## config.mk

```make
export PLATFORM = asap7
export DESIGN_NAME = gpu_command_decoder
export DESIGN_NICKNAME = d
export VERILOG_FILES = /design/src/rtl/gpu_cmd_pkg.sv /design/src/rtl/gpu_cmd_regfile.sv /design/src/rtl/gpu_command_decoder.sv
export SDC_FILE = /design/constraint.sdc
export NUM_CORES = 1
export LEC_CHECK = 0
export BUFFER_PORTS_ARGS = -buffer_cell BUFx2_ASAP7_75t_R
export CORE_MARGIN = 0.5
export CORE_UTILIZATION = 40
export CORNER = WC
export DETAILED_ROUTE_END_ITERATION = 10
export HOLD_SLACK_MARGIN = 15.0
export SLEW_MARGIN = 20
export SYNTH_ARGS = -nofsm -noshare
export SYNTH_HDL_FRONTEND = slang
export SYNTH_SLANG_ARGS = --single-unit
```

## constraint.sdc

```tcl
# times in ps, capacitances in fF
create_clock -name pipelineClock -period 1279 [get_ports pipelineClock]
set_input_delay 191.85 -clock pipelineClock [delete_from_list [all_inputs] [get_ports pipelineClock]]
set_output_delay 191.85 -clock pipelineClock [all_outputs]
set_load 5 [all_outputs]
```

## src/rtl/gpu_cmd_pkg.sv

```systemverilog
// gpu_cmd_pkg: opcodes, SPECIAL sub-ops, decoder states and gpuCommand field positions.
package gpu_cmd_pkg;
    typedef enum logic [1:0] {
        OP_NOP     = 2'b00,
        OP_READ    = 2'b01,
        OP_WRITE   = 2'b10,
        OP_SPECIAL = 2'b11
    } opcode_t;

    typedef enum logic [1:0] {
        SUB_RENDER_START = 2'b00,
        SUB_SOFT_RESET   = 2'b01,
        SUB_CLEAR_ERROR  = 2'b10,
        SUB_RESERVED     = 2'b11
    } subop_t;

    typedef enum logic [1:0] {
        ST_IDLE       = 2'b00,
        ST_RENDER     = 2'b01,
        ST_SOFT_RESET = 2'b10
    } state_t;

    localparam int OPC_MSB  = 15;
    localparam int OPC_LSB  = 14;
    localparam int SUB_MSB  = 13;
    localparam int SUB_LSB  = 12;
    localparam int PAD_MSB  = 13;
    localparam int PAD_LSB  = 4;
    localparam int ADDR_MSB = 3;
    localparam int ADDR_LSB = 0;
endpackage

```

## src/rtl/gpu_cmd_regfile.sv

```systemverilog
// gpu_cmd_regfile: REG_COUNT x 16 configuration registers, one write port, registered read port.
module gpu_cmd_regfile #(
    parameter int REG_COUNT = 16
) (
    input  logic        clk,
    input  logic        rst_n,
    input  logic        we,
    input  logic [3:0]  waddr,
    input  logic [15:0] wdata,
    input  logic        re,
    input  logic [3:0]  raddr,
    output logic [15:0] rdata
);
    logic [15:0] mem [REG_COUNT];

    always_ff @(posedge clk or negedge rst_n)
        if (!rst_n) begin
            for (int i = 0; i < REG_COUNT; i++) mem[i] <= '0;
            rdata <= '0;
        end else begin
            if (we) mem[waddr] <= wdata;
            if (re) rdata <= mem[raddr];
        end
endmodule

```

## src/rtl/gpu_command_decoder.sv

```systemverilog
// gpu_command_decoder: executes the gpuCommand/gpuData stream against the config registers.
// Optional render watchdog enabled by defining GPU_CMD_WATCHDOG_EN.
module gpu_command_decoder
    import gpu_cmd_pkg::*;
#(
    parameter int          REG_COUNT       = 16,
    parameter logic [15:0] WATCHDOG_CYCLES = 16'hFFFF
) (
    input  logic        pipelineClock,
    input  logic        reset,
    input  logic [15:0] gpuCommand,
    input  logic [15:0] gpuData,
    input  logic        renderDone,
    output logic        gpuBusy,
    output logic        renderStart,
    output logic        renderAbort,
    output logic        readRespValid,
    output logic [15:0] readRespData,
    output logic        protocolError
);
    localparam logic [3:0] LAST_IDX = 4'(REG_COUNT - 1);

    state_t     state;
    opcode_t    op;
    subop_t     sub;
    logic [3:0] addr;
    logic [3:0] clr_idx;
    logic       addr_ok;
    logic       rd;
    logic       we;
    logic       err_set;
    logic       err_clr;
    logic       wd_expire;

    assign op      = opcode_t'(gpuCommand[OPC_MSB:OPC_LSB]);
    assign sub     = subop_t'(gpuCommand[SUB_MSB:SUB_LSB]);
    assign addr    = gpuCommand[ADDR_MSB:ADDR_LSB];
    assign addr_ok = gpuCommand[PAD_MSB:PAD_LSB] == '0 && {1'b0, addr} < 5'(REG_COUNT);
    assign rd      = op == OP_READ && addr_ok;
    // Soft reset borrows the write port to zero one register per cycle.
    assign we      = state == ST_SOFT_RESET || (state == ST_IDLE && op == OP_WRITE && addr_ok);
    assign err_clr = state == ST_IDLE && op == OP_SPECIAL && sub == SUB_CLEAR_ERROR;
    assign err_set = ((op == OP_READ || op == OP_WRITE) && !addr_ok)
                   || (state != ST_IDLE && (op == OP_WRITE || op == OP_SPECIAL))
                   || (state == ST_IDLE && op == OP_SPECIAL && sub == SUB_RESERVED)
                   || wd_expire;

    gpu_cmd_regfile #(.REG_COUNT(REG_COUNT)) u_regfile (
        .clk   (pipelineClock),
        .rst_n (reset),
        .we    (we),
        .waddr (state == ST_SOFT_RESET ? clr_idx : addr),
        .wdata (state == ST_SOFT_RESET ? 16'h0000 : gpuData),
        .re    (rd),
        .raddr (addr),
        .rdata (readRespData)
    );

    always_ff @(posedge pipelineClock or negedge reset)
        if (!reset) begin
            state         <= ST_IDLE;
            gpuBusy       <= 1'b0;
            renderStart   <= 1'b0;
            readRespValid <= 1'b0;
            protocolError <= 1'b0;
            clr_idx       <= '0;
        end else begin
            renderStart   <= 1'b0;
            readRespValid <= rd;
            protocolError <= err_set | (protocolError & ~err_clr);
            case (state)
                ST_IDLE:
                    if (op == OP_SPECIAL && sub == SUB_RENDER_START) begin
                        state       <= ST_RENDER;
                        gpuBusy     <= 1'b1;
                        renderStart <= 1'b1;
                    end else if (op == OP_SPECIAL && sub == SUB_SOFT_RESET) begin
                        state   <= ST_SOFT_RESET;
                        gpuBusy <= 1'b1;
                        clr_idx <= '0;
                    end
                ST_RENDER:
                    if (renderDone || wd_expire) begin
                        state   <= ST_IDLE;
                        gpuBusy <= 1'b0;
                    end
                ST_SOFT_RESET: begin
                    clr_idx <= clr_idx + 4'd1;
                    if (clr_idx == LAST_IDX) begin
                        state   <= ST_IDLE;
                        gpuBusy <= 1'b0;
                    end
                end
                default: begin
                    state   <= ST_IDLE;
                    gpuBusy <= 1'b0;
                end
            endcase
        end

`ifdef GPU_CMD_WATCHDOG_EN
    logic [15:0] wd_cnt;

    // renderDone in the expiry cycle takes precedence over the abort.
    assign wd_expire = state == ST_RENDER && !renderDone && wd_cnt == WATCHDOG_CYCLES - 16'd1;

    always_ff @(posedge pipelineClock or negedge reset)
        if (!reset) begin
            wd_cnt      <= '0;
            renderAbort <= 1'b0;
        end else begin
            wd_cnt      <= state == ST_RENDER ? wd_cnt + 16'd1 : '0;
            renderAbort <= wd_expire;
        end
`else
    assign wd_expire   = 1'b0;
    assign renderAbort = 1'b0;
`endif
endmodule
```

; Word-level counts from Yosys, hierarchy flattened
; Cells that the tools add are included.
[word_totals]
word_cells = 93
out_inout_bits = 21
register_bits = 282
[classes]
n_reduce_logical = 24
order_cmp = 3
n_addsub = 1
bitwise_logic = 5
n_eq_ne = 14
muxes = 23
[op_table]
columns = operator, count
row1 = 256-bit bitwise mux, 1
row2 = 16-bit binary-select mux with 4-bit select, 1
row3 = 16-bit demux with 4-bit select, 1
row4 = 16-bit 2-to-1 mux, 4
row5 = 4-bit 2-to-1 mux, 3
row6 = 1-bit logical AND, 11
row7 = "2-bit equality test, second input constant", 5
row8 = "5-bit greater-or-equal comparator, second input constant", 2
row9 = 10-bit logical NOT, 1
row10 = 4-bit NOT with 5-bit output, 2
row11 = 2-bit 2-to-1 mux, 4
row12 = 4-bit one-hot mux with 2 select lines, 1
row13 = "2-bit by 1-bit equality test with 1-bit output, second input constant", 3
row14 = 1-bit 2-to-1 mux, 6
row15 = 2-bit one-hot mux with 3 select lines, 1
row16 = 3-bit AND reduction, 2
row17 = 1-bit logical OR, 5
row18 = "5-bit by 1-bit less-than comparator with 1-bit output, second input constant", 1
row19 = "4-bit by 1-bit adder with 4-bit output, second input constant", 1
row20 = "4-bit equality test, second input constant", 1
row21 = 2-bit logical NOT, 2
row22 = "2-bit by 1-bit != test with 1-bit output, second input constant", 2
row23 = "2-bit != test, second input constant", 2
row24 = 2-bit nonzero test, 2
row25 = 6 further kinds, 6

; Logic depth before layout (Yosys ltp)
; Gate-level depths: netlist of the first run.
[logic_depth]
ltp_word = 8
ltp_mapped = 8
mapped_depth_nobuf = 5

; By module
; A second synthesis of the first run with hierarchy kept.
[unflattened]
cells_unflattened = 1461
area_unflattened_um2 = 214.428
[modules_own_cells]
columns = mod, n_inst, seq_area_each_um2, area_each_um2, cells_each
row1 = gpu_cmd_regfile, 1, 103.110, 203.201, 1365
row2 = gpu_command_decoder, 1, 3.791, 11.227, 96

; Least setup slack after synthesis of the first run
; No wires, ideal clock.
[synth_path]
path_type = in2reg
from = input port gpuCommand[11]
to = register u_regfile.mem[82] (netlist bit)
arrival_time_ps = 554.4
n_path_buf = 2
t_required_ps = 1241.9
setup_slack_ps = 687.5
stages = 7
path_cell_list = OR4x1 -> OR4x1 -> OAI21x1 -> BUFx6f -> NAND3x2 -> BUFx3 -> AOI21x1
[synth_between]
elab_chain_cells = 3
[synth_rtl]
columns = element, line_no
row1 = from (decl), gpu_command_decoder.sv:11  ; input logic [15:0] gpuCommand,
row2 = 10-bit logical NOT, gpu_command_decoder.sv:38  ; assign addr_ok = gpuCommand[PAD_MSB:PAD_LSB] == '0 && {1'b0, addr} < 5'(REG_COUNT);
row3 = 1-bit logical AND, gpu_command_decoder.sv:41  ; assign we = state == ST_SOFT_RESET || (state == ST_IDLE && op == OP_WRITE && addr_ok);
row4 = 1-bit logical OR, gpu_command_decoder.sv:41
row5 = "to (signal, indexed assignment)", gpu_cmd_regfile.sv:21  ; if (we) mem[waddr] <= wdata;
row6 = to (decl), gpu_cmd_regfile.sv:14  ; logic [15:0] mem [REG_COUNT];
; Every way passes these cells.
; A chain may end at the register's enable or synchronous reset.

; Worst setup path after layout of the first run
[layout_path]
from = register state[1]
to = register u_regfile.mem[229] (netlist bit)
[layout_between]
elab_chain_cells = 8
[layout_rtl]
columns = element, line_no
row1 = from (decl), gpu_command_decoder.sv:23  ; state_t state;
row2 = from (signal assigned), gpu_command_decoder.sv:61  ; state <= ST_IDLE;
row3 = from (signal assigned), gpu_command_decoder.sv:74  ; state <= ST_RENDER;
row4 = from (signal assigned), gpu_command_decoder.sv:78  ; state <= ST_SOFT_RESET;
row5 = 2-bit equality test, "gpu_command_decoder.sv:41, gpu_command_decoder.sv:52, gpu_command_decoder.sv:53"
row6 = 4-bit 2-to-1 mux, gpu_command_decoder.sv:52  ; .waddr (state == ST_SOFT_RESET ? clr_idx : addr),
row7 = 4-bit NOT with 5-bit output (implied by the code), gpu_cmd_regfile.sv:21
row8 = 5-bit greater-or-equal comparator (implied by the code) / 5-bit by 1-bit less-than comparator with 1-bit output (equally long branches), gpu_cmd_regfile.sv:21
row9 = 1-bit logical AND (implied by the code), gpu_cmd_regfile.sv:21
row10 = 16-bit 2-to-1 mux (implied by the code), gpu_cmd_regfile.sv:21
row11 = 16-bit demux with 4-bit select, gpu_cmd_regfile.sv:21
row12 = 256-bit bitwise mux, gpu_cmd_regfile.sv:21
; Parallel ways exist; a longest one is shown, timed or not.

==> qor.csv, run 1 <==
stage,metric,value,unit
sta,final setup fails,0,
sta,clock skew,13.2,ps
placed_design,placed cells,1891,
worst_setup_path,crit path launch type,register,
floorplanning,IO Pins,56,
pwr,sw frac,0.374,
cells_and_area,"Net count, final",1786,
clocking,Num CTS Buffers,18,
sta,final-report max-slew violation count,0,
yosys,Seq cells post-synth,282,
sta,RSZ-0062 raised after global routing,false,
worst_setup_path,CP Data Required Time,1394,ps
sta,clock period minus worst slack,886,ps
worst_setup_path,Crit path arrival time,1001,ps
sta,max_slew headroom,0.218,
worst_setup_path,crit-path max cell delay,136,ps
outcome,outcome,"finished, final reports clean",
global_routing,largest net degree at the start of global routing,79,
cells_and_area,# diodes,0,
drt,drt pass-1 iters,4,
cells_and_area,share of post-route cells with drive strength above 1,0.194,
clocking,Root Buffer Master,BUFx8,
pwr,Clk network pwr share,0.199,
yosys,largest cells by area after synthesis,"DFFASRHQNx1, AOI21x1, AND4x1, OAI21x1, OR3x1",
clocking,clk slew on worst S/H paths,23,ps
worst_setup_path,CP Max Fanout,66,
pwr,Net Sw Power,317,uW
cells_and_area,fin cells,1938,
yosys,Mapped Avg Cell Area,0.152,um2
clocking,CTS Buffer Depth,3,
global_routing,GRT Util Overall,0.112,
pwr,Design Power,848,uW
cells_and_area,Layout area overhead,10.5,%
floorplanning,die height,24.8,um
pwr,Int Power,528,uW
global_routing,Overflow after GRT,0,
worst_setup_path,"Slowest-stage cell, CP",OAI21x1,
clocking,worst-skew pair later-pin latency,127,ps
drt,Post-DRT Antenna Nets,0,
cells_and_area,fillcell total,2719,
pwr,Max VDD drop,1.73,mV
yosys,register area share after synthesis,0.471,
placed_design,IO Port Bufs,54,
sta,Tcrit/Tclk final,0.693,
global_routing,global-route wire length before repair,8.57,mm
pwr,cell area power density,3380,nW/um2
pwr,Leak Pwr,2360,nW
yosys,Synthesis Warnings,1,
sta,setup TNS,0,ps
worst_setup_path,CP top delay family,buffers and inverters,
sta,fmax,1.13,GHz
clocking,# hold bufs at CTS,0,
yosys,Yosys cell types,32,
yosys,"count leader, synth",DFFASRHQNx1,
worst_setup_path,worst path bufs/invs,5,
clocking,CTS sink cnt,282,
global_routing,vias in the first global route,13900,
job,max-capacitance violation count,0,
pwr,Gate power share,0.357,
worst_setup_path,Crit. End Element,register,
cells_and_area,final instance area,251,um2
drt,final wirelength,5.81,mm
floorplanning,FP Rows,88,
yosys,Post-synth top cells,"DFFASRHQNx1, AND4x1, AOI21x1",
drt,DRC Markers,0,
worst_setup_path,cells along the critical path,INVx1 > NAND2x1 > BUFx2 > OAI21x1 > BUFx6f > NAND3x1 > BUFx6f > BUFx6f > AOI21x1,
yosys,"Cell Area, Synth",227,um2
yosys,Syn Inst Count,1491,
floorplanning,Core Area,565,um2
drt,Vias,16600,
sta,Worst Tran Pin Value,250,ps
worst_setup_path,Worst Setup Path Type,reg -> reg,
floorplanning,Initial Util,0.402,
floorplanning,Die X,24.8,um
worst_setup_path,"most used cell, CP",BUFx6f,
drt,post-DR wirelength/cell,3.00,um
min_path,HP Class,reg -> reg,
sta,Final Hold Fails,0,
clocking,CTS tree,built,
pwr,sequential power share,0.444,
floorplanning,die footprint,616,um2
clocking,post_cts resized,0,
yosys,"area leader, netlist",DFFASRHQNx1,
clocking,"Setup Fix Bufs, Post-CTS",0,
yosys,Post-synth ARST share,1.00,
drt,DRC marker count from the first detailed-route iteration,505,
placed_design,Detailed Place HPWL,3.88,mm
placed_design,GP Congestion,0.566,
placed_design,placed cell areas,241,um2
drt,DR vias/cell,8.57,
yosys,post-synth top area share,0.471,
clocking,H-tree Lvls,1,
yosys,Synth Flop Type,DFFASRHQNx1,
==> cell families (layout without fill, tap and decap cells) <==
group,after synthesis,after routing,synth area share
simple gates,506,506,0.217
compound gates,473,473,0.243
flops,282,282,0.471
buf+inv,227,217,0.0677
other cells,2,283,0.000385
xor+xnor,1,1,0.000707
==> power by group through the flow <==
stage / sequential [mW] / clock [mW] / combinational, mW
after floorplan: 0.369 / 0 / 0.262
after global placement: 0.378 / 0 / 0.286
after detailed placement: 0.379 / 0 / 0.294
after CTS: 0.376 / 0.170 / 0.294
after global routing: 0.381 / 0.176 / 0.317
final: 0.376 / 0.169 / 0.303
==> cell type report <==
class / count / area, um2 / share of cell area
Timing Repair Buffer: 124 / 11.4 / 0.0455
Multi-Input combinational cell: 980 / 105 / 0.417
Clock buffer: 31 / 7.60 / 0.0303
Sequential cell: 282 / 107 / 0.426
Tap cell: 176 / 5.13 / 0.0205
Tie cell: 283 / 12.4 / 0.0494
Inverter: 62 / 2.76 / 0.0110
==> worst paths after layout <==
kind                       cells after the start  slack, ps                 end                from
setup / recovery                               9        393  u_regfile.mem[229]            state[1]
hold / removal                                 1         80  u_regfile.mem[200]  u_regfile.mem[200]
setup reg to reg                               9        393  u_regfile.mem[229]            state[1]
hold reg to reg                                1         80  u_regfile.mem[200]  u_regfile.mem[200]
max in group asynchronous                      3        808   u_regfile.mem[67]               reset
min in group asynchronous                      1         81  u_regfile.mem[154]               reset
==> worst reg2reg max path: cells and delay by family (launching register included) <==
| family | cells | stage delay [ps] |
|---|---|---|
| DFF | 1 | 136 |
| and+or+nand+nor | 2 | 173 |
| buffers and inverters | 5 | 409 |
| AOI/OAI and AO/OA | 2 | 158 |
==> through the flow <==
step                 util  setup WS (ps)  hold WS, ps
floorplan               -            688         77.6
global placement    0.423            409         80.0
detailed placement  0.428            404         80.9
CTS                 0.441            412         80.8
global route        0.444            364         78.1
finish              0.444            393         80.2
==> flip-flops by register name, indices dropped and copies added, names as in the netlist <==
name / cells
readRespValid: 1
u_regfile.rdata: 16
gpuBusy: 1
clr_idx: 4
u_regfile.mem: 256
protocolError: 1
renderStart: 1
state: 2
==> layer usage <==
layer	track usage	vias up	wire [um]
M4	0.0314	76	709
M1	-	5648	-
M6	0	0	0
M2	0.284	9617	2200
M5	0.0118	0	73
M7	0	-	0
M3	0.223	1272	2830
==> layout by cell type (no fill, tap or decap), types with 2 or more instances in the layout <==
cell type | Yosys | routed
AND2x2 | 92 | 92
AND3x1 | 3 | 3
AND4x1 | 152 | 152
AND5x1 | 20 | 20
AO211x2 | 9 | 9
AO21x1 | 110 | 108
AO21x2 | 0 | 2
AO221x1 | 27 | 27
AO22x1 | 6 | 6
AO32x1 | 5 | 5
AOI211x1 | 10 | 10
AOI21x1 | 141 | 141
AOI221x1 | 5 | 5
AOI22x1 | 11 | 11
BUFx10 | 0 | 6
BUFx16f | 0 | 16
BUFx2 | 134 | 79
BUFx3 | 27 | 8
BUFx4f | 2 | 21
BUFx5 | 0 | 5
BUFx6f | 2 | 12
BUFx8 | 0 | 8
DFFASRHQNx1 | 282 | 282
INVx1 | 62 | 61
NAND2x1 | 54 | 54
NAND3x1 | 10 | 10
NAND3x2 | 6 | 6
NOR2x1 | 10 | 10
OA211x2 | 48 | 48
OA21x2 | 2 | 2
OAI21x1 | 99 | 99
OR2x2 | 25 | 25
OR3x1 | 118 | 118
OR4x1 | 16 | 16
TIEHIx1 | 1 | 282
Power figures use the tool's default switching activity.
==> run 2: changes to the inputs <==
ABC_AREA = 1   (was unset)
clock period = 814 ps   (was 1279 ps; I/O delays follow)
==> run 2 against run 1 <==
Cell count up 19%. Clock-buffer cell count down 3. Synthesized area grew 11%. Core utilization up 0.20 points. Die area rose by 10%. Worst setup slack lost 220 ps. Clock power rose by 51%. Largest cell class is now multi-input gates. Largest power group is now combinational logic.
==> qor.csv, run 2 <==
stage,metric,value,unit,change
outcome,outcome,"finished, final reports clean",,unchanged
global_routing,largest net degree at the start of global routing,76,,was 79
cells_and_area,"most common cell after layout, fill and taps aside",OAI21x1,,
sta,fmax,1.56,GHz,was 1.13 GHz
clocking,CTS tree,built,,unchanged
clocking,Root Buffer Master,BUFx8,,unchanged
sta,Tcrit/Tclk final,0.787,,was 0.693
worst_setup_path,Crit. End Element,register,,unchanged
floorplanning,Initial Util,0.405,,was 0.402
drt,M3 routed WL,3.07,mm,was 2.83 mm
drt,DRC Markers,0,,unchanged
min_path,HP Class,in -> async,,was reg -> reg
pwr,Net Sw Power,657,uW,was 317 uW
worst_setup_path,Crit path arrival time,749,ps,was 1001 ps
clocking,post_cts resized,0,,unchanged
yosys,"Cell Area, Synth",252,um2,was 227 um2
cells_and_area,biggest regs,"u_regfile.mem: 256 flops, u_regfile.rdata: 16 flops, clr_idx: 4 flops",,unchanged
sta,final setup fails,0,,unchanged
sta,final-report max-slew violation count,0,,unchanged
floorplanning,FP Rows,92,,was 88
floorplanning,die footprint,680,um2,was 616 um2
pwr,Int Power,727,uW,was 528 uW
yosys,Yosys cell types,29,,was 32
drt,final wirelength,6.08,mm,was 5.81 mm
cells_and_area,Layout area overhead,10.1,%,was 10.5%
pwr,sw frac,0.474,,was 0.374
global_routing,vias in the first global route,15700,,"was 13,900"
sta,setup TNS,0,ps,unchanged
worst_setup_path,CP Data Required Time,922,ps,was 1394 ps
yosys,Seq cells post-synth,282,,unchanged
clocking,clk slew on worst S/H paths,23,ps,about the same
floorplanning,IO Pins,56,,unchanged
placed_design,GP Congestion,0.561,,was 0.566
placed_design,IO Port Bufs,54,,unchanged
yosys,post-synth top area share,0.425,,was 0.471
pwr,sequential power share,0.325,,was 0.444
pwr,cell area power density,5000,nW/um2,was 3380 nW/um2
clocking,CTS Buffer Depth,3,,unchanged
sta,Final Hold Fails,0,,unchanged
clocking,H-tree Lvls,1,,unchanged
global_routing,GRT Util Overall,0.110,,was 0.112
yosys,Post-synth ARST share,1.00,,unchanged
sta,max_slew headroom,0.264,,was 0.218
cells_and_area,flip-flop count of the largest register after layout,256,,unchanged
drt,post-DR wirelength/cell,2.64,um,was 3.00 um
yosys,Post-synth top cells,"OAI21x1, INVx1, DFFASRHQNx1",,"was DFFASRHQNx1, AND4x1, AOI21x1"
sta,clock skew,13.9,ps,was 13.2 ps
yosys,"area leader, netlist",DFFASRHQNx1,,unchanged
global_routing,global-route wire length before repair,9.27,mm,was 8.57 mm
yosys,Synth Flop Type,DFFASRHQNx1,,unchanged
drt,drt pass-1 iters,6,,was 4
drt,Post-DRT Antenna Nets,0,,unchanged
pwr,Max VDD drop,1.98,mV,was 1.73 mV
worst_setup_path,crit path launch type,register,,unchanged
pwr,Clk network pwr share,0.184,,was 0.199
drt,Vias,17600,,"was 16,600"
global_routing,Overflow after GRT,0,,unchanged
yosys,register area share after synthesis,0.425,,was 0.471
pwr,Gate power share,0.491,,was 0.357
worst_setup_path,CP Max Fanout,11,,was 66
worst_setup_path,Worst Setup Path Type,reg -> reg,,unchanged
cells_and_area,# diodes,0,,unchanged
cells_and_area,share of post-route cells with drive strength above 1,0.144,,was 0.194
floorplanning,Core Area,621,um2,was 565 um2
job,max-capacitance violation count,0,,unchanged
yosys,Syn Inst Count,1821,,"was 1,491"
drt,DR vias/cell,7.62,,was 8.57
drt,M4 wire length,577,um,was 709 um
floorplanning,die height,26.1,um,was 24.8 um
cells_and_area,"Net count, final",2148,,"was 1,786"
cells_and_area,register with the most flip-flops,u_regfile.mem,,unchanged
clocking,worst-skew pair later-pin latency,128,ps,was 127 ps
floorplanning,Die X,26.1,um,was 24.8 um
cells_and_area,"commonest cells after routing, fill and taps aside","OAI21x1, INVx1, DFFASRHQNx1, TIEHIx1, NAND2x1",,"was DFFASRHQNx1, TIEHIx1, AND4x1"
yosys,"count leader, synth",OAI21x1,,was DFFASRHQNx1
yosys,Mapped Avg Cell Area,0.138,um2,was 0.152 um2
clocking,CTS sink cnt,282,,unchanged
drt,DRC marker count from the first detailed-route iteration,302,,was 505
sta,Worst Tran Pin Value,236,ps,was 250 ps
pwr,Design Power,1.39,mW,was 848 uW
yosys,largest cells by area after synthesis,"DFFASRHQNx1, OAI21x1, AOI21x1, INVx1, NAND2x1",,"was DFFASRHQNx1, AOI21x1, AND4x1, OAI21x1, OR3x1"
drt,DRT M2 WL,2.38,mm,was 2.20 mm
placed_design,Detailed Place HPWL,3.83,mm,was 3.88 mm
sta,RSZ-0062 raised after global routing,false,,unchanged
yosys,Synthesis Warnings,1,,unchanged
sta,clock period minus worst slack,641,ps,was 886 ps
clocking,"Setup Fix Bufs, Post-CTS",0,,unchanged
pwr,Leak Pwr,2610,nW,was 2360 nW
clocking,Num CTS Buffers,19,,was 18
[run 2: changes by cell type after synthesis, sizes merged, moves of 94 or more]
cell / before / now
OAI21: 99 / 579
INV: 62 / 297
AND4: 152 / 0
OR3: 118 / 2
NAND2: 54 / 162
OA21: 2 / 96
[run 2: cells by family (layout without fill, tap and decap cells)]
logic type | after synthesis | after routing | synth area share
XOR/XNOR | 2 | 2 | 0.00127
AO/OA/AOI/OAI | 861 | 861 | 0.387
flip-flops | 282 | 282 | 0.425
AND/OR/NAND/NOR | 242 | 242 | 0.0904
other | 2 | 283 | 0.000348
buffers and inverters | 432 | 452 | 0.0959
[run 2: critical path: stages (launching register included)]
cell	delay, ps
DFFASRHQNx1	172
INVx4	34
NAND2x2	56
OAI21x1	54
NAND2x1	61
NOR2x1	31
NAND2x1	89
BUFx2	93
OAI21x1	24
[run 2: cell type report]
type	instances	area, um2
Fill cell	3194	344
Multi-Input combinational cell	1105	121
Sequential cell	282	107
Inverter	297	13.3
Tie cell	283	12.4
Timing Repair Buffer	125	11.3
Clock buffer	28	6.82
Tap cell	184	5.37
Clock inverter	2	0.510
[run 2: metrics by stage]
stage | setup slack, ps | cell area (um2) | hold WS (ps) | util | std cells
6_report | 173 | 277 | 33.5 | 0.446 | 2306
5_1_grt | 154 | 277 | 33.8 | 0.446 | 2306
4_1_cts | 179 | 276 | 31.9 | 0.444 | 2300
3_5_place_dp | 167 | 268 | 95.2 | 0.432 | 2269
3_3_place_gp | 177 | 267 | 94.6 | 0.431 | 2264
2_1_floorplan | 296 | 264 | 92.0 | - | 2102
[run 2: routing by layer]
layer | part of all wire | track usage | vias to the layer above
M1 | - | - | 6210
M2 | 0.39 | 0.279 | 10300
M3 | 0.50 | 0.226 | 962
M4 | 0.095 | 0.0204 | 64
M5 | 0.010 | 0.00816 | 0
M6 | 0 | 0 | 0
M7 | 0 | 0 | -
[run 2: repair_timing]
item	CTS	global route
hold buffers	1	0
endpoints found under the setup margin	0	0
endpoints found under the hold margin	2	0
[run 2: path summary, 6_finish.rpt]
check / from / slack [ps] / end / depth (start not counted)
worst min register to register: u_regfile.mem[70] / 94 / u_regfile.mem[70] / 3
worst min-delay path: reset / 34 / u_regfile.mem[39] / 2
max in group asynchronous: reset / 524 / u_regfile.mem[16] / 6
worst max-delay path: state[1] / 173 / u_regfile.mem[12] / 8
min in group pipelineClock: gpuCommand[15] / 36 / protocolError / 3
worst max register to register: state[1] / 173 / u_regfile.mem[12] / 8
[run 2: power groups by stage]
| stage | Combinational, mW | Sequential, mW | Clock, mW |
|---|---|---|---|
| CTS | 0.674 | 0.451 | 0.257 |
| global route | 0.718 | 0.456 | 0.268 |
| detailed placement | 0.674 | 0.456 | 0 |
| finish | 0.681 | 0.450 | 0.256 |
| floorplan | 0.597 | 0.448 | 0 |
| global placement | 0.665 | 0.455 | 0 |
==> run 3: changes to the inputs <==
clock period = 590 ps   (was 814 ps; I/O delays follow)
==> run 3 against run 2 <==
Sequential power is 37% higher. Sequential share of layout area hardly changed. First-iteration DRC count is 16% lower. Worst setup slack worse by 140 ps. Non-clock buffer count is 3 higher. Register-to-register slack worse by 140 ps. Power is 38% higher. Clock skew is 2.1 ps lower. Hold slack worse by 16 ps. Cell count is 0.17% higher. Critical path type unchanged. Largest cell class unchanged.
==> qor.csv, run 3 (same netlist as run 2, synthesis figures left out) <==
stage,metric,value,unit,change
floorplanning,Core Area,621,um2,unchanged
worst_setup_path,crit path from,state[0],,was state[1]
global_routing,vias in the first global route,15800,,"was 15,700"
worst_setup_path,Reg2Reg Setup Slack,32,ps,was 173 ps
clocking,worst-skew pair later-pin latency,127,ps,was 128 ps
outcome,outcome,"finished, final reports clean",,unchanged
cells_and_area,register with the most flip-flops,u_regfile.mem,,unchanged
clocking,H-tree Lvls,1,,unchanged
worst_setup_path,Worst Setup Path Type,reg -> reg,,unchanged
worst_setup_path,FF-to-FF Start,state[0],,was state[1]
floorplanning,Initial Util,0.405,,unchanged
drt,drt pass-1 iters,3,,was 6
cells_and_area,flip-flop count of the largest register after layout,256,,unchanged
sta,Worst Tran Pin Value,252,ps,was 236 ps
cells_and_area,"most common cell after layout, fill and taps aside",OAI21x1,,unchanged
min_path,hold_sp,gpuCommand[12],,
clocking,Num CTS Buffers,18,,was 19
global_routing,GRT Util Overall,0.109,,was 0.110
sta,setup TNS,0,ps,unchanged
worst_setup_path,crit path launch type,register,,unchanged
drt,DRC marker count from the first detailed-route iteration,254,,was 302
clocking,CTS tree,built,,unchanged
cells_and_area,Layout area overhead,10.2,%,was 10.1%
sta,RSZ-0062 raised after global routing,false,,unchanged
drt,Post-DRT Antenna Nets,0,,unchanged
worst_setup_path,Crit. End Element,register,,unchanged
clocking,Root Buffer Master,BUFx8,,unchanged
placed_design,IO Port Bufs,54,,unchanged
pwr,Max VDD drop,2.40,mV,was 1.98 mV
clocking,CTS Buffer Depth,3,,unchanged
cells_and_area,share of post-route cells with drive strength above 1,0.146,,was 0.144
sta,Final Hold Fails,0,,unchanged
sta,final-report max-slew violation count,0,,unchanged
sta,Tcrit/Tclk final,0.947,,was 0.787
cells_and_area,biggest regs,"u_regfile.mem: 256 flops, u_regfile.rdata: 16 flops, clr_idx: 4 flops",,unchanged
min_path,hold path depth,3,,
worst_setup_path,reg2reg end,u_regfile.mem[44],,was u_regfile.mem[12]
placed_design,GP Congestion,0.551,,was 0.561
pwr,Leak Pwr,2630,nW,was 2610 nW
drt,DRC Markers,0,,unchanged
sta,final setup fails,0,,unchanged
floorplanning,Die X,26.1,um,unchanged
placed_design,Detailed Place HPWL,3.84,mm,was 3.83 mm
sta,max_slew headroom,0.212,,was 0.264
sta,clock skew,11.8,ps,was 13.9 ps
job,max-capacitance violation count,0,,unchanged
global_routing,global-route wire length before repair,9.20,mm,was 9.27 mm
drt,DR vias/cell,7.57,,was 7.62
global_routing,Overflow after GRT,0,,unchanged
cells_and_area,# diodes,0,,unchanged
sta,clock period minus worst slack,558,ps,was 641 ps
worst_setup_path,Crit path arrival time,643,ps,was 749 ps
drt,final wirelength,6.05,mm,was 6.08 mm
global_routing,largest net degree at the start of global routing,81,,was 76
floorplanning,IO Pins,56,,unchanged
drt,Vias,17500,,"was 17,600"
floorplanning,die footprint,680,um2,unchanged
worst_setup_path,CP Data Required Time,674,ps,was 922 ps
floorplanning,FP Rows,92,,unchanged
pwr,cell area power density,6890,nW/um2,was 5000 nW/um2
pwr,Design Power,1.91,mW,was 1.39 mW
cells_and_area,"commonest cells after routing, fill and taps aside","OAI21x1, INVx1, DFFASRHQNx1, TIEHIx1, NAND2x1",,unchanged
drt,post-DR wirelength/cell,2.62,um,was 2.64 um
worst_setup_path,number of cells on the worst reg-to-reg path,7,,was 8
min_path,HP Class,in -> reg,,was in -> async
sta,fmax,1.79,GHz,was 1.56 GHz
cells_and_area,"Net count, final",2150,,"was 2,148"
min_path,hold endpoint,renderStart,,
worst_setup_path,CP Max Fanout,16,,was 11
clocking,clk slew on worst S/H paths,23,ps,about the same
clocking,CTS sink cnt,282,,unchanged
floorplanning,die height,26.1,um,unchanged
run 3: cell types whose count changed in the layout (fill, tap and decap cells not counted):
cell	change
BUFx12	+1
INVx3	+2
BUFx6f	+6
INVx5	-1
BUFx10	+1
BUFx12f	+1
BUFx5	+5
BUFx8	-1
CKINVDCx14	-1
BUFx16f	-4
BUFx2	-23
BUFx3	+18
run 3: final cells by class:
cell class | count | area (um2)
inverters | 297 | 13.3
fillers | 3144 | 344
flip-flops and latches | 282 | 107
well taps | 184 | 5.37
clock inverters | 2 | 0.146
tie cells | 283 | 12.4
clock buffers | 29 | 7.06
multi-input cells | 1105 | 121
repair buffers | 128 | 11.7
run 3: metrics by stage:
stage	setup slack, ps	util	hold slack (ps)	instance area, um2	cells
global route	11.2	0.447	17.0	277	2310
global placement	45.9	0.433	94.6	269	2272
finish	31.5	0.447	17.4	277	2310
CTS	34.6	0.445	15.1	277	2306
floorplan	94.2	-	60.3	264	2102
detailed placement	43.0	0.433	95.2	269	2272
run 3: per-layer routing:
| metal | vias up | GRT usage | routed length (um) |
|---|---|---|---|
| M3 | 987 | 0.235 | 3150 |
| M5 | 0 | 0.0125 | 84 |
| M1 | 6216 | - | - |
| M4 | 65 | 0.0125 | 524 |
| M7 | - | 0 | 0 |
| M2 | 10200 | 0.266 | 2290 |
| M6 | 0 | 0 | 0 |
run 3: worst max-delay path by stage:
stage,endpoint
global placement,u_regfile.mem[171]
CTS,u_regfile.mem[44]
finish,u_regfile.mem[44]
detailed placement,u_regfile.mem[108]
global route,u_regfile.mem[44]
floorplan,u_regfile.mem[247]
run 3: worst max-delay path, cell delays in order (launching register included):
cell and delay, ps:
DFFASRHQNx1 131, INVx2 58, OAI21x1 28, OAI21x1 34, NOR2x1 79, NAND2x2 112, OAI21x1 40, OAI21x1 18
run 3: where the power goes:
group / switching (mW) / total [mW] / leakage, nW / internal [mW]
Clock: 0.160 / 0.353 / 151 / 0.194
Combinational: 0.675 / 0.941 / 1920 / 0.264
Sequential: 0.0646 / 0.618 / 557 / 0.553
Total: 0.899 / 1.91 / 2630 / 1.01
run 3: timing repair:
item / 4_1_cts / 5_1_grt
setup buffers: 0 / 0
hold endpoints to repair: 40 / 0
hold buffers: 3 / 0
